$ cat config.mk
export PLATFORM = asap7
export DESIGN_NAME = shared_reg_arbiter
export DESIGN_NICKNAME = d
export VERILOG_FILES = /design/src/rtl/shared_reg_arbiter.sv
export SDC_FILE = /design/constraint.sdc
export NUM_CORES = 1
export LEC_CHECK = 0
export ABC_AREA = 1
export ABC_CLOCK_PERIOD_IN_PS = 650
export BUFFER_PORTS_ARGS = -buffer_cell BUFx4_ASAP7_75t_R
export CORE_MARGIN = 0.5
export CORE_UTILIZATION = 58
export CORNER = BC
export CTS_CLUSTER_DIAMETER = 40
export CTS_CLUSTER_SIZE = 24
export DETAILED_ROUTE_END_ITERATION = 6
export PLACE_DENSITY = 0.95
export SLEW_MARGIN = 20
export SYNTH_ARGS = -nofsm -noshare
export SYNTH_HDL_FRONTEND = slang
export SYNTH_SLANG_ARGS = --single-unit
$ cat constraint.sdc
# times in ps, capacitances in fF
create_clock -name clock -period 650 [get_ports clock]
set_input_delay 97.5 -clock clock [delete_from_list [all_inputs] [get_ports clock]]
set_output_delay 97.5 -clock clock [all_outputs]
set_load 0.5 [all_outputs]
$ cat src/rtl/shared_reg_arbiter.sv
// shared_reg_arbiter: round-robin write controller for one shared register
// with true and complement outputs. A hold limit bounds each grant's tenure.
module shared_reg_arbiter #(
    parameter int unsigned NUM_REQ    = 4,
    parameter int unsigned DATA_WIDTH = 8,
    parameter int unsigned MAX_HOLD   = 8
) (
    input  logic                              clock,
    input  logic                              reset,
    input  logic [NUM_REQ-1:0]                req_in,
    input  logic [NUM_REQ-1:0]                wr_en_in,
    input  logic [NUM_REQ*DATA_WIDTH-1:0]     wr_data_in,
    output logic [NUM_REQ-1:0]                grant_out,
    output logic [$clog2(NUM_REQ)-1:0]        owner_out,
    output logic                              busy_out,
    output logic                              timeout_out,
    output logic [DATA_WIDTH-1:0]             Q_out,
    output logic [DATA_WIDTH-1:0]             Qb_out
);

    localparam int unsigned OWNER_W = $clog2(NUM_REQ);
    localparam int unsigned HOLD_W  = (MAX_HOLD > 1) ? $clog2(MAX_HOLD) : 1;

    typedef enum logic [1:0] {
        ST_IDLE  = 2'd0,
        ST_GRANT = 2'd1,
        ST_GAP   = 2'd2
    } state_t;

    state_t                  state_q,   state_d;
    logic [NUM_REQ-1:0]      grant_q,   grant_d;
    logic [OWNER_W-1:0]      owner_q,   owner_d;
    logic [OWNER_W-1:0]      ptr_q,     ptr_d;
    logic [HOLD_W-1:0]       hold_q,    hold_d;
    logic                    busy_q,    busy_d;
    logic                    timeout_q, timeout_d;
    logic [DATA_WIDTH-1:0]   q_q,       q_d;
    logic [DATA_WIDTH-1:0]   qb_q,      qb_d;

    logic                    found;
    logic [OWNER_W-1:0]      winner;
    logic [OWNER_W-1:0]      idx;
    logic [DATA_WIDTH-1:0]   owner_data;

    // First requester at or after the priority pointer, wrapping around.
    always_comb begin
        found  = 1'b0;
        winner = ptr_q;
        idx    = ptr_q;
        for (int unsigned i = 0; i < NUM_REQ; i++) begin
            idx = ptr_q + OWNER_W'(i);
            if (!found && req_in[idx]) begin
                found  = 1'b1;
                winner = idx;
            end
        end
    end

    // Data lane of the current owner.
    always_comb begin
        owner_data = wr_data_in[32'(owner_q) * DATA_WIDTH +: DATA_WIDTH];
    end

    // Next-state and registered-output logic.
    always_comb begin
        state_d   = state_q;
        grant_d   = grant_q;
        owner_d   = owner_q;
        ptr_d     = ptr_q;
        hold_d    = hold_q;
        busy_d    = busy_q;
        timeout_d = 1'b0;
        q_d       = q_q;
        qb_d      = qb_q;

        case (state_q)
            ST_IDLE: begin
                if (found) begin
                    state_d = ST_GRANT;
                    grant_d = NUM_REQ'(1) << winner;
                    owner_d = winner;
                    busy_d  = 1'b1;
                    hold_d  = '0;
                end
            end
            ST_GRANT: begin
                if (wr_en_in[owner_q]) begin
                    q_d  = owner_data;
                    qb_d = ~owner_data;
                end
                // A dropped request wins over a simultaneous hold expiry.
                if (!req_in[owner_q] || (hold_q == HOLD_W'(MAX_HOLD - 1))) begin
                    state_d   = ST_GAP;
                    grant_d   = '0;
                    busy_d    = 1'b0;
                    hold_d    = '0;
                    ptr_d     = owner_q + OWNER_W'(1);
                    timeout_d = req_in[owner_q];
                end else begin
                    hold_d = hold_q + HOLD_W'(1);
                end
            end
            ST_GAP: begin
                state_d = ST_IDLE;
            end
            default: begin
                state_d = ST_IDLE;
                grant_d = '0;
                busy_d  = 1'b0;
            end
        endcase
    end

    // State and output registers with asynchronous clear.
    always_ff @(posedge clock or negedge reset) begin
        if (!reset) begin
            state_q   <= ST_IDLE;
            grant_q   <= '0;
            owner_q   <= '0;
            ptr_q     <= '0;
            hold_q    <= '0;
            busy_q    <= 1'b0;
            timeout_q <= 1'b0;
            q_q       <= '0;
            qb_q      <= '1;
        end else begin
            state_q   <= state_d;
            grant_q   <= grant_d;
            owner_q   <= owner_d;
            ptr_q     <= ptr_d;
            hold_q    <= hold_d;
            busy_q    <= busy_d;
            timeout_q <= timeout_d;
            q_q       <= q_d;
            qb_q      <= qb_d;
        end
    end

    assign grant_out   = grant_q;
    assign owner_out   = owner_q;
    assign busy_out    = busy_q;
    assign timeout_out = timeout_q;
    assign Q_out       = q_q;
    assign Qb_out      = qb_q;

endmodule

### After elaboration in Yosys (flattened, before gate mapping)

Index checks and enable logic that the tools add are counted.

* memories: 0
* bits in writable memories: 0
* flip-flop bits (word level): 31
* logic and storage cells: 77
* bits of input ports: 42
* bits in read-only memories: 0
* bits in latches: 0

* magnitude comparators: 5
* reductions and logical operators: 16
* eq/ne operators: 5
* muxes and demuxes: 33
* shifts and indexed selects: 2
* div/mod/pow operators: 0
* bitwise logic cells: 2
* $mul: 0
* add/subtract/negate cells: 5

Operators by type and width (number)
* 32-bit by 6-bit variable part select with 8-bit output: 1
* 2-bit by 3-bit less-than comparator with 1-bit output (second input constant): 5
* 1-bit two-way mux: 14
* 1-bit binary-select mux with 2-bit select: 6
* 4-bit case mux with 3 select lines: 1
* 2-bit two-way mux: 5
* 2-bit AND reduction: 5
* 4-bit two-way mux: 2
* 8-bit inverter: 1
* 3-bit two-way mux: 2
* 3-bit case mux with 2 select lines: 1
* 2-bit by 1-bit adder with 2-bit output (second input constant): 2
* 2-bit adder (second input constant): 2
* 1-bit zero test: 4
* 2-bit != test (second input constant): 2
* 2-bit case mux with 2 select lines: 1
* 1-bit by 2-bit left shift with 4-bit output (first input constant): 1
* 3-bit by 1-bit adder with 3-bit output (second input constant): 1
* 3-bit == test (second input constant): 1
* 1-bit logical AND: 3
* 1-bit case mux with 3 select lines: 1
* 3-bit AND reduction: 1
* 2-bit by 1-bit == test with 1-bit output (second input constant): 1
* 2-bit == test (second input constant): 1
* other kinds (4): 4

### Longest topological paths before layout

Gate-level depths: netlist of the first run.

* depth in word-level cells: 15
* gate-level depth with buffers: 11
* gate-level depth less buffers: 11

### Worst setup path before layout of the first run

Ideal clock, no wire load.

* kind: input to register
* start point: input req_in[0]
* end point: register grant_q[1] (netlist: grant_out[1])
* slack: 395.1 ps
* required time: 634.6 ps
* stages on the path: 10
* arrival: 239.5 ps
* cells stage by stage: NAND2x1 -> AOI21x1 -> NOR2x2 -> INVx2 -> NOR3x2 -> NAND2x1 -> NOR2x1 -> INVx1 -> OAI21x1 -> OAI21x1

* cells in the longest elaborated chain, start to end: 15
* elaborated cells on any way between the ends: 31

Ends and longest elaborated chain
* start: declaration: line 10 `input logic [NUM_REQ-1:0] req_in,`
* 1-bit binary-select mux with 2-bit select: line 52 `if (!found && req_in[idx]) begin`
* 1-bit two-way mux (not written as such): line 52
* 1-bit two-way mux: line 52
* 1-bit zero test: line 52
* 1-bit logical AND: line 52
* 1-bit two-way mux: line 52
* 1-bit zero test: line 52
* 1-bit logical AND: line 52
* 1-bit two-way mux: line 52
* 1-bit zero test: line 52
* 1-bit logical AND: line 52
* 2-bit two-way mux: line 52
* 1-bit by 2-bit left shift with 4-bit output: line 80 `grant_d = NUM_REQ'(1) << winner;`
* 4-bit two-way mux: line 78 `if (found) begin`
* 4-bit case mux with 3 select lines: line 76 `case (state_q)`
* end signal: assignment: line 128 `grant_q <= grant_d;`
* end: declaration: line 31 `logic [NUM_REQ-1:0] grant_q, grant_d;`

Parallel ways exist; a longest one is shown, timed or not. The select of a mux whose other input is x is not followed.
A chain may end at the register's enable or synchronous reset.

### Worst setup path in the final report of the first run

* start point: register owner_q[1] (netlist: owner_out[1])
* end point: output owner_out[1]

RTL lines
* start: declaration: line 32 `logic [OWNER_W-1:0] owner_q, owner_d;`
* start signal: assignment: line 129 `owner_q <= owner_d;`
* end: declaration: line 14 `output logic [$clog2(NUM_REQ)-1:0] owner_out,`

No word-level cell between the ends.

==> results of run 1 <==
## layout by cell type (no fill, tap or decap)
cell type and instances:
INVx3 1, AO21x1 13, NOR2x1 20, AND3x1 8, XOR2x2 1, XOR2x1 1, NOR3x2 1, NAND2x1 15
NAND3x1 10, NOR2x2 2, DFFASRHQNx1 31, BUFx2 5, OAI21x1 35, XNOR2x2 1, INVx1 41, OA21x2 26
AOI21x1 15, TIEHIx1 31, BUFx4 65, BUFx12 3, OR5x1 1, AND2x2 3, NAND2x2 3, INVx2 3
OAI22x1 1
## report_power, final
group | internal (mW) | leakage, nW | switching (mW)
registers | 0.117 | 3.56 | 0.0408
clock network | 0.0413 | 0.902 | 0.0245
logic | 0.185 | 16.8 | 0.238
total | 0.343 | 21.3 | 0.303
## cells in the mapped netlist, drive strengths merged
master	n	area [um^2]
OR5	1	0.117
OAI22	1	0.146
AND3	8	0.700
NOR3	1	0.292
AOI21	15	1.75
AO21	13	1.14
XNOR2	1	0.160
NAND2	18	1.75
TIEHI	1	0.0437
INV	45	2.04
AND2	3	0.262
BUF	10	0.846
OAI21	35	4.08
OA21	26	2.65
NOR2	22	2.04
NAND3	10	1.60
XOR2	2	0.335
DFFASRHQN	31	11.8
## area by class of cell
cell class,count,area share
Multi-Input combinational cell,156,0.411
Sequential cell,31,0.284
Timing Repair Buffer,65,0.160
Inverter,45,0.0492
Tap cell,54,0.0380
Tie cell,31,0.0327
Clock buffer,8,0.0257
## worst max-delay path, stage by stage (launching register included)
cell and delay, ps:
DFFASRHQNx1 87, INVx1 101, BUFx4 42
## how the worst min path moves through the flow
stage,startpoint,end,slack [ps],cells past startpoint
finish,Q_out[4],Q_out[4],40,1
floorplan,Q_out[0],Q_out[0],38,1
detailed placement,Q_out[4],Q_out[4],40,1
CTS,Q_out[4],Q_out[4],40,1
global route,Q_out[4],Q_out[4],40,1
global placement,Q_out[7],Q_out[7],39,1
## state kept, by name, indices dropped and copies added, names as in the netlist
name         cells
grant_out        4
hold_q           3
ptr_q            2
Qb_out           8
owner_out        2
Q_out            8
timeout_out      1
busy_out         1
state_q          2
## cell families after synthesis
| group | count (synthesis) | synth area share |
|---|---|---|
| other cells | 1 | 0.00138 |
| simple gates | 63 | 0.213 |
| xor+xnor | 3 | 0.0156 |
| flops | 31 | 0.371 |
| buf+inv | 55 | 0.0910 |
| compound gates | 90 | 0.308 |
## metrics by stage
step / cell area, um^2 / utilization / instances / setup WS [ps] / hold WS (ps)
2_1_floorplan: 33.0 / - / 273 / 395 / 38.2
3_3_place_gp: 40.4 / 0.754 / 382 / 309 / 39.4
3_5_place_dp: 40.4 / 0.754 / 382 / 304 / 39.6
4_1_cts: 41.5 / 0.774 / 390 / 279 / 39.6
5_1_grt: 41.5 / 0.774 / 390 / 266 / 40.5
6_report: 41.5 / 0.774 / 390 / 279 / 39.7
## routing by layer
metal | vias up | wire length (um) | part of all wire
M6 | 0 | 0 | 0
M1 | 935 | - | -
M7 | - | 0 | 0
M3 | 151 | 316 | 0.53
M5 | 0 | 43 | 0.073
M2 | 1264 | 181 | 0.31
M4 | 56 | 52 | 0.088
==> results.md, run 1 <==
- Outcome: complete, no violations
- Filler cells: 266
- Crit share post-route: 0.571
- Seq/Total Area, Yosys: 0.371
- Worst skew pair latency: 37 ps
- Port Buf Inserts: 65
- Max Cap Viol: 0
- Leakage: 21.3 nW
- M4 Use GR: 0.0229
- PwrDens: 15600 nW/um^2
- Placer Congestion: 0.524
- DRT Pass-1 Iters: 2
- Rel. slew slack: 0.447
- Root Driver: BUFx2
- DR vias: 2406
- Post-Synthesis Cell Area: 31.7 um^2
- Yosys Warn Count: 1
- Routing usage on M3: 0.253
- Post-DRT Antenna Nets: 0
- Sequential cell area: 11.8 um^2
- PostCTS Resize Cnt: 0
- Clock buffer depth: 2
- Post-Route WL: 593 um
- Seq cells post-synth: 31
- Crit path time final: 371 ps
- Pin count of the biggest net entering global routing: 32
- M2 Track Usage GR: 0.234
- Final setup viols: 0
- CP Max Fanout: 22
- DP HPWL: 490 um
- Antenna diodes: 0
- Fmax achieved: 2690 MHz
- Die ar.: 70.5 um^2
- Grt peak-use layer: M3
- RSZ-0062 raised after global routing: false
- TritonCTS clock tree: done
- Multi-input gate area: 17.0 um^2
- Unique cell type count in the Yosys netlist: 25
- FF-to-FF Start: owner_out[1]
- Residual DRC: 0
- Worst-Margin Slew: 177 ps
- H-tree Lvls: 2
- Iteration-0 DRC count of the detailed router: 24
- I/O pin cnt: 66
- Setup TNS: 0 ps
- Slew Limit Fails: 0
- Die Y: 8.39 um
- R2r endpoint: Q_out[4]
- Crit path required time: 553 ps
- Crit Path Category: reg -> out
- First-pass GRT wire length: 1020 um
- Post CTS Setup Buffer Count: 0
- Synth-to-Final Area Change: 30.7%
- Startpoint Class: flop
- Cell count after synthesis: 243
- CP Capture Type: output pin
- Peak supply drop: 3260 uV
- Min-Delay Path Class: reg -> reg
- Starting utilization of the core area: 0.592
- R2R setup slack: 300 ps
- Worst setup path start: owner_out[1]
- # hold bufs at CTS: 0
- Core area: 53.5 um^2
- CTS buffer count: 5
- Total GRT Usage: 0.117
- Tot Pwr: 0.646 mW
- Vias per cell: 6.17
- CTS sink count: 31
- WL/cell: 1.52 um
- Final hold violations: 0
- Fraction of layout cells with a size suffix above 1: 0.339
- Synthesized area per cell: 0.131 um^2
- Clock transition at path regs: 22 ps
- Nets: 377
- Worst Path Arrival: 274 ps
- Die Width: 8.39 um
- Grt total ovfl: 0
- Fin Clk Skew: 3.11 ps
- Reg2Reg Depth: 6
- Vias in the first global route: 2373
- Row count: 27
- Setup crit end: owner_out[1]
(Power assumes the default switching activity.)
==> inputs of run 2 (changes only) <==
- ABC_AREA: 1 -> 0
- ABC_CLOCK_PERIOD_IN_PS: 650 -> 362
- CORE_UTILIZATION: 58 -> 52
- PLACE_DENSITY: 0.95 -> 0.91
- clock period: 650 -> 362 ps (I/O delays scaled with it)
==> run 2 against run 1 <==
Effect of this change:
- sequential power up 77%
- largest power group unchanged
- design area down 12%
- worst setup slack worse by 180 ps
- critical path type unchanged
==> results.md, run 2 <==
- Iteration-0 DRC count of the detailed router: 27 (+13%)
- Crit-path cells: BUFx3 -> INVx1 -> BUFx4
- WL M3: 243 um (-23%)
- Yosys Warn Count: 1 (unchanged)
- Final setup viols: 0 (unchanged)
- RSZ-0062 raised after global routing: false
- CP Max Fanout: 29 (+32%)
- Post-DRT Antenna Nets: 0 (unchanged)
- Synth Flop Type: DFFASRHQNx1
- Residual DRC: 0 (unchanged)
- WL/cell: 1.40 um (-8.1%)
- Synthesized area per cell: 0.131 um^2 (+0.12%)
- DRT Pass-1 Iters: 2 (unchanged)
- Outcome: complete, no violations
- Die Width: 8.25 um (-1.8%)
- Placer Congestion: 0.503 (-4.0%)
- Row count: 26 (-3.7%)
- Unique cell type count in the Yosys netlist: 27 (+8.0%)
- Crit path required time: 308 ps (-245 ps)
- Leakage: 17.9 nW (-16%)
- Worst Path Buf+Inv: 3 (+1)
- Placed Area: 35.8 um^2 (-11%)
- Reg2Reg Depth: 4 (-2)
- Root Driver: BUFx2
- Pin count of the biggest net entering global routing: 32 (unchanged)
- Fraction of layout cells with a size suffix above 1: 0.380 (+0.0403)
- I/O pin cnt: 66 (unchanged)
- DR vias: 2141 (-11%)
- Post-Synthesis Cell Area: 27.3 um^2 (-14%)
- Filler cells: 281 (+5.6%)
- Rel. slew slack: 0.679 (+0.232)
- Fin Clk Skew: 3.37 ps (+0.253 ps)
- Post-Place Cells: 347 (-9.2%)
- Final worst slack: 101 ps (-177 ps)
- Tot Pwr: 0.836 mW (+29%)
- PostCTS Resize Cnt: 0 (unchanged)
- Synth top area share: 0.430 (+0.0598)
- R2R setup slack: 119 ps (-181 ps)
- Post-Route WL: 496 um (-16%)
- Core area: 50.4 um^2 (-5.8%)
- Vias per cell: 6.03 (-2.2%)
- Die ar.: 68.0 um^2 (-3.5%)
- Final hold violations: 0 (unchanged)
- Clock buffer depth: 2 (unchanged)
- Commonest non-fill, non-tap cell in the layout: BUFx4
- CP Capture Type: output pin
- H-tree Lvls: 2 (unchanged)
- Total GRT Usage: 0.0996 (-0.0172)
- Seq/Total Area, Yosys: 0.430 (+0.0598)
- Antenna diodes: 0 (unchanged)
- DP HPWL: 399 um (-18%)
- Grt total ovfl: 0 (unchanged)
- CP top delay family: buffers and inverters
- Worst path max stage delay: 81 ps (-21 ps)
- Starting utilization of the core area: 0.542 (-0.0507)
- Fmax achieved: 3840 MHz
- Seq cells post-synth: 31 (unchanged)
- Synth area leader: DFFASRHQNx1
- DP Worst Slack: 123 ps (-181 ps)
- Final core occ: 0.726 (-0.0481)
- Min-Delay Path Class: in -> async
- Crit share post-route: 0.720
- Nets: 344 (-8.8%)
- Die Y: 8.25 um (-1.8%)
- Cell with the most instances after synthesis: INVx1
- Asr flop ratio synth: 1.00 (unchanged)
- Max Cap Viol: 0 (unchanged)
- DR WL M4: 52 um (unchanged)
- CP max stage cell: DFFASRHQNx1
- First-pass GRT wire length: 845 um (-17%)
- Setup TNS: 0 ps (unchanged)
- Worst skew pair latency: 37 ps (about the same)
- PwrDens: 22800 nW/um^2 (+46%)
- Worst Path Arrival: 206 ps (-67 ps)
- Min Hold Slack: 23.6 ps (-16.1 ps)
- DRT M2 WL: 166 um (-8.3%)
- Clock transition at path regs: 21 ps (about the same)
- Main area contributors after synthesis: DFFASRHQNx1 43%, OA211x2 9.0%, INVx1 8.2%
- TritonCTS clock tree: done
- Synth top cells by count: 51 x INVx1, 31 x DFFASRHQNx1, 24 x NAND2x1
- CTS sink count: 31 (unchanged)
- R2r endpoint: Qb_out[3]
- Synth-to-Final Area Change: 34.1%
- Port Buf Inserts: 65 (unchanged)
- Startpoint Class: flop
- Cell count after synthesis: 209 (-14%)
- Worst-Margin Slew: 103 ps (-74.2 ps)
- Non-filler cells, final: 355 (-9.0%)
- Crit path time final: 261 ps
- Most frequent cells in the layout: 65 x BUFx4, 51 x INVx1, 31 x DFFASRHQNx1, 31 x TIEHIx1, 24 x NAND2x1
- Peak supply drop: 5380 uV (+65%)
- Vias in the first global route: 2074 (-13%)
- FF-to-FF Start: owner_out[0]
- CTS buffer count: 5 (unchanged)
- Post CTS Setup Buffer Count: 0 (unchanged)
- Slew Limit Fails: 0 (unchanged)
- Crit Path Category: reg -> out
- # hold bufs at CTS: 0 (unchanged)
- Final instance area: 36.6 um^2 (-12%)
run 2: cell count changes after synthesis, moves of 11 or more:
cell	change
OA21x2	-16
OR3x1	+11
NOR2x1	-17
OAI21x1	-26
AOI21x1	-11
OA211x2	+21
run 2: per-layer routing:
| metal | track usage | share of wire | vias up |
|---|---|---|---|
| M4 | 0.0320 | 0.10 | 50 |
| M1 | - | - | 836 |
| M6 | 0 | 0 | 0 |
| M5 | 0.0490 | 0.069 | 0 |
| M3 | 0.191 | 0.49 | 142 |
| M7 | 0 | 0 | - |
| M2 | 0.217 | 0.33 | 1113 |
run 2: cell type report:
class	count	area, um^2	share of cell area
Clock buffer	8	0.787	0.0215
Multi-Input combinational cell	116	12.2	0.335
Tap cell	52	1.52	0.0414
Inverter	51	2.23	0.0609
Sequential cell	31	11.8	0.321
Timing Repair Buffer	66	6.72	0.184
Tie cell	31	1.36	0.0370
run 2: kinds of logic (layout without fill, tap and decap cells):
group	count (synthesis)	count (layout)	share of synthesized area
AO/OA/AOI/OAI	65	65	0.276
XOR/XNOR	1	1	0.00587
buffers and inverters	61	125	0.120
flip-flops	31	31	0.430
other	1	31	0.00160
AND/OR/NAND/NOR	50	50	0.167
run 2: where the power goes:
group	total (mW)	internal, mW	switching, mW
combinational	0.470	0.264	0.206
clock	0.0885	0.0467	0.0418
sequential	0.278	0.218	0.0596
run 2: worst max path at each step:
stage                 start  slack (ps)  cells past startpoint           end
6_report       owner_out[1]         101                      3  owner_out[1]
5_1_grt        owner_out[1]          95                      3  owner_out[1]
4_1_cts        owner_out[1]         102                      3  owner_out[1]
3_5_place_dp   owner_out[0]         123                      4     Qb_out[0]
3_3_place_gp   owner_out[0]         127                      4     Qb_out[2]
2_1_floorplan  owner_out[1]         186                      6     Qb_out[5]
==> inputs of run 3 (changes only) <==
- ABC_CLOCK_PERIOD_IN_PS: 362 -> 265
- clock period: 362 -> 265 ps (I/O delays scaled with it)
==> run 3 against run 2 <==
Effect of this change:
- die area stayed put
- combinational power is 40% higher
- non-clock buffer count is 2 higher
- clock skew is 0.089 ps lower
- worst setup slack worse by 50 ps
- total power is 37% higher
- highest routed layer unchanged
==> results.md, run 3 (synthesized netlist as in run 2, its figures left out) <==
- Outcome: complete, no violations
- Worst Path Arrival: 238 ps (+31 ps)
- CTS buffer count: 5 (unchanged)
- Iteration-0 DRC count of the detailed router: 44 (+63%)
- Grt total ovfl: 0 (unchanged)
- DR vias: 2110 (-1.4%)
- Crit share post-route: 0.806
- Post-Route WL: 505 um (+1.8%)
- Total GRT Usage: 0.0997 (+0.000165)
- DRT Pass-1 Iters: 3 (+1)
- WL/cell: 1.41 um (+1.2%)
- Commonest non-fill, non-tap cell in the layout: BUFx4
- Nets: 346 (+0.58%)
- I/O pin cnt: 66 (unchanged)
- DP HPWL: 407 um (+2.0%)
- Post CTS Setup Buffer Count: 0 (unchanged)
- Final worst slack: 51.4 ps (-50.1 ps)
- Port Buf Inserts: 65 (unchanged)
- Worst skew pair latency: 37 ps (about the same)
- Die Width: 8.25 um (unchanged)
- Max Cap Viol: 0 (unchanged)
- Slew Limit Fails: 0 (unchanged)
- First-pass GRT wire length: 851 um (+0.71%)
- Root Driver: BUFx2
- Post-Place Cells: 349 (+0.58%)
- Final hold violations: 0 (unchanged)
- Row count: 26 (unchanged)
- Clock transition at path regs: 22 ps (about the same)
- Synth-to-Final Area Change: 34.5%
- RSZ-0062 raised after global routing: false
- Final setup viols: 0 (unchanged)
- Non-filler cells, final: 357 (+0.56%)
- CP Max Fanout: 26 (-10%)
- Peak supply drop: 7070 uV (+32%)
- Clock buffer depth: 2 (unchanged)
- Fin Clk Skew: 3.28 ps (-0.0886 ps)
- DP Worst Slack: 56.6 ps (-66.4 ps)
- CP max stage cell: DFFASRHQNx1
- Leakage: 18.0 nW (+0.61%)
- Setup TNS: 0 ps (unchanged)
- Worst path max stage delay: 77 ps (-3 ps)
- Die ar.: 68.0 um^2 (unchanged)
- Min Hold Slack: 10.1 ps (-13.5 ps)
- Vias per cell: 5.91 (-2.0%)
- Vias in the first global route: 2038 (-1.7%)
- Placer Congestion: 0.526 (+4.7%)
- Crit path time final: 214 ps
- FF-to-FF Start: owner_out[1]
- Starting utilization of the core area: 0.542 (unchanged)
- Crit-path cells: BUFx3 -> NAND2x1 -> OA211x2 -> OR3x1 -> OA21x2
- # hold bufs at CTS: 0 (unchanged)
- M2 Track Usage GR: 0.218 (+0.000636)
- R2r endpoint: Qb_out[4]
- DR WL M4: 54 um (+3.8%)
- Routing usage on M3: 0.188 (-0.00284)
- Crit path required time: 289 ps (-19 ps)
- Core area: 50.4 um^2 (unchanged)
- TritonCTS clock tree: done
- CTS sink count: 31 (unchanged)
- PostCTS Resize Cnt: 0 (unchanged)
- CP Capture Type: flop
- DRT M2 WL: 176 um (+6.0%)
- Pin count of the biggest net entering global routing: 32 (unchanged)
- Residual DRC: 0 (unchanged)
- Fmax achieved: 4680 MHz
- Rel. slew slack: 0.673 (-0.00578)
- M4 Use GR: 0.0308 (-0.00123)
- Worst-Margin Slew: 105 ps (+1.85 ps)
- Reg2Reg Depth: 5 (+1)
- WL M3: 238 um (-2.1%)
- Crit Path Category: reg -> reg
- Grt peak-use layer: M2
- Post-DRT Antenna Nets: 0 (unchanged)
- R2R setup slack: 51 ps (-67 ps)
- Min-Delay Path Class: in -> async
- Die Y: 8.25 um (unchanged)
- Most frequent cells in the layout: 65 x BUFx4, 51 x INVx1, 31 x DFFASRHQNx1, 31 x TIEHIx1, 24 x NAND2x1
- H-tree Lvls: 2 (unchanged)
- Fraction of layout cells with a size suffix above 1: 0.384 (+0.00407)
- Antenna diodes: 0 (unchanged)
- PwrDens: 31200 nW/um^2 (+37%)
- Startpoint Class: flop
[run 3: how the worst max path moves through the flow]
stage                 startpoint   endpoint  slack [ps]
floorplan           owner_out[1]  Qb_out[5]          89
finish              owner_out[1]  Qb_out[4]          51
CTS                 owner_out[1]  Qb_out[0]          53
global placement    owner_out[1]  Qb_out[2]          63
detailed placement  owner_out[1]  Qb_out[0]          57
global route        owner_out[1]  Qb_out[0]          47
[run 3: per-layer routing]
| layer | up-vias | share of wire |
|---|---|---|
| M7 | - | 0 |
| M6 | 0 | 0 |
| M5 | 0 | 0.069 |
| M4 | 53 | 0.11 |
| M3 | 155 | 0.47 |
| M2 | 1062 | 0.35 |
| M1 | 840 | - |
[run 3: where the power goes]
group | leakage (nW) | total [mW] | internal [mW] | switching [mW]
sequential | 3.56 | 0.371 | 0.298 | 0.0726
clock | 0.533 | 0.118 | 0.0602 | 0.0578
combinational | 13.9 | 0.659 | 0.367 | 0.292
total | 18.0 | 1.15 | 0.725 | 0.422
[run 3: metrics by stage]
stage          total power, mW  utilization  cell area [um^2]
3_3_place_gp              1.02        0.714              36.0
6_report                  1.15        0.729              36.7
2_1_floorplan            0.875            -              28.6
4_1_cts                   1.15        0.729              36.7
5_1_grt                   1.19        0.729              36.7
3_5_place_dp              1.03        0.714              36.0
[run 3: final cells by class]
class	count	area, um^2
Timing Repair Buffer	68	6.90
Inverter	51	2.23
Multi-Input combinational cell	116	12.2
Clock buffer	8	0.744
Tie cell	31	1.36
Fill cell	271	13.7
Tap cell	52	1.52
Sequential cell	31	11.8
[run 3: critical path, delay by kind of cell, from the launching register on]
family                 cells  cell delay [ps]
AOI/OAI and AO/OA          2               39
DFF                        1               77
and+or+nand+nor            2               34
buffers and inverters      1               43
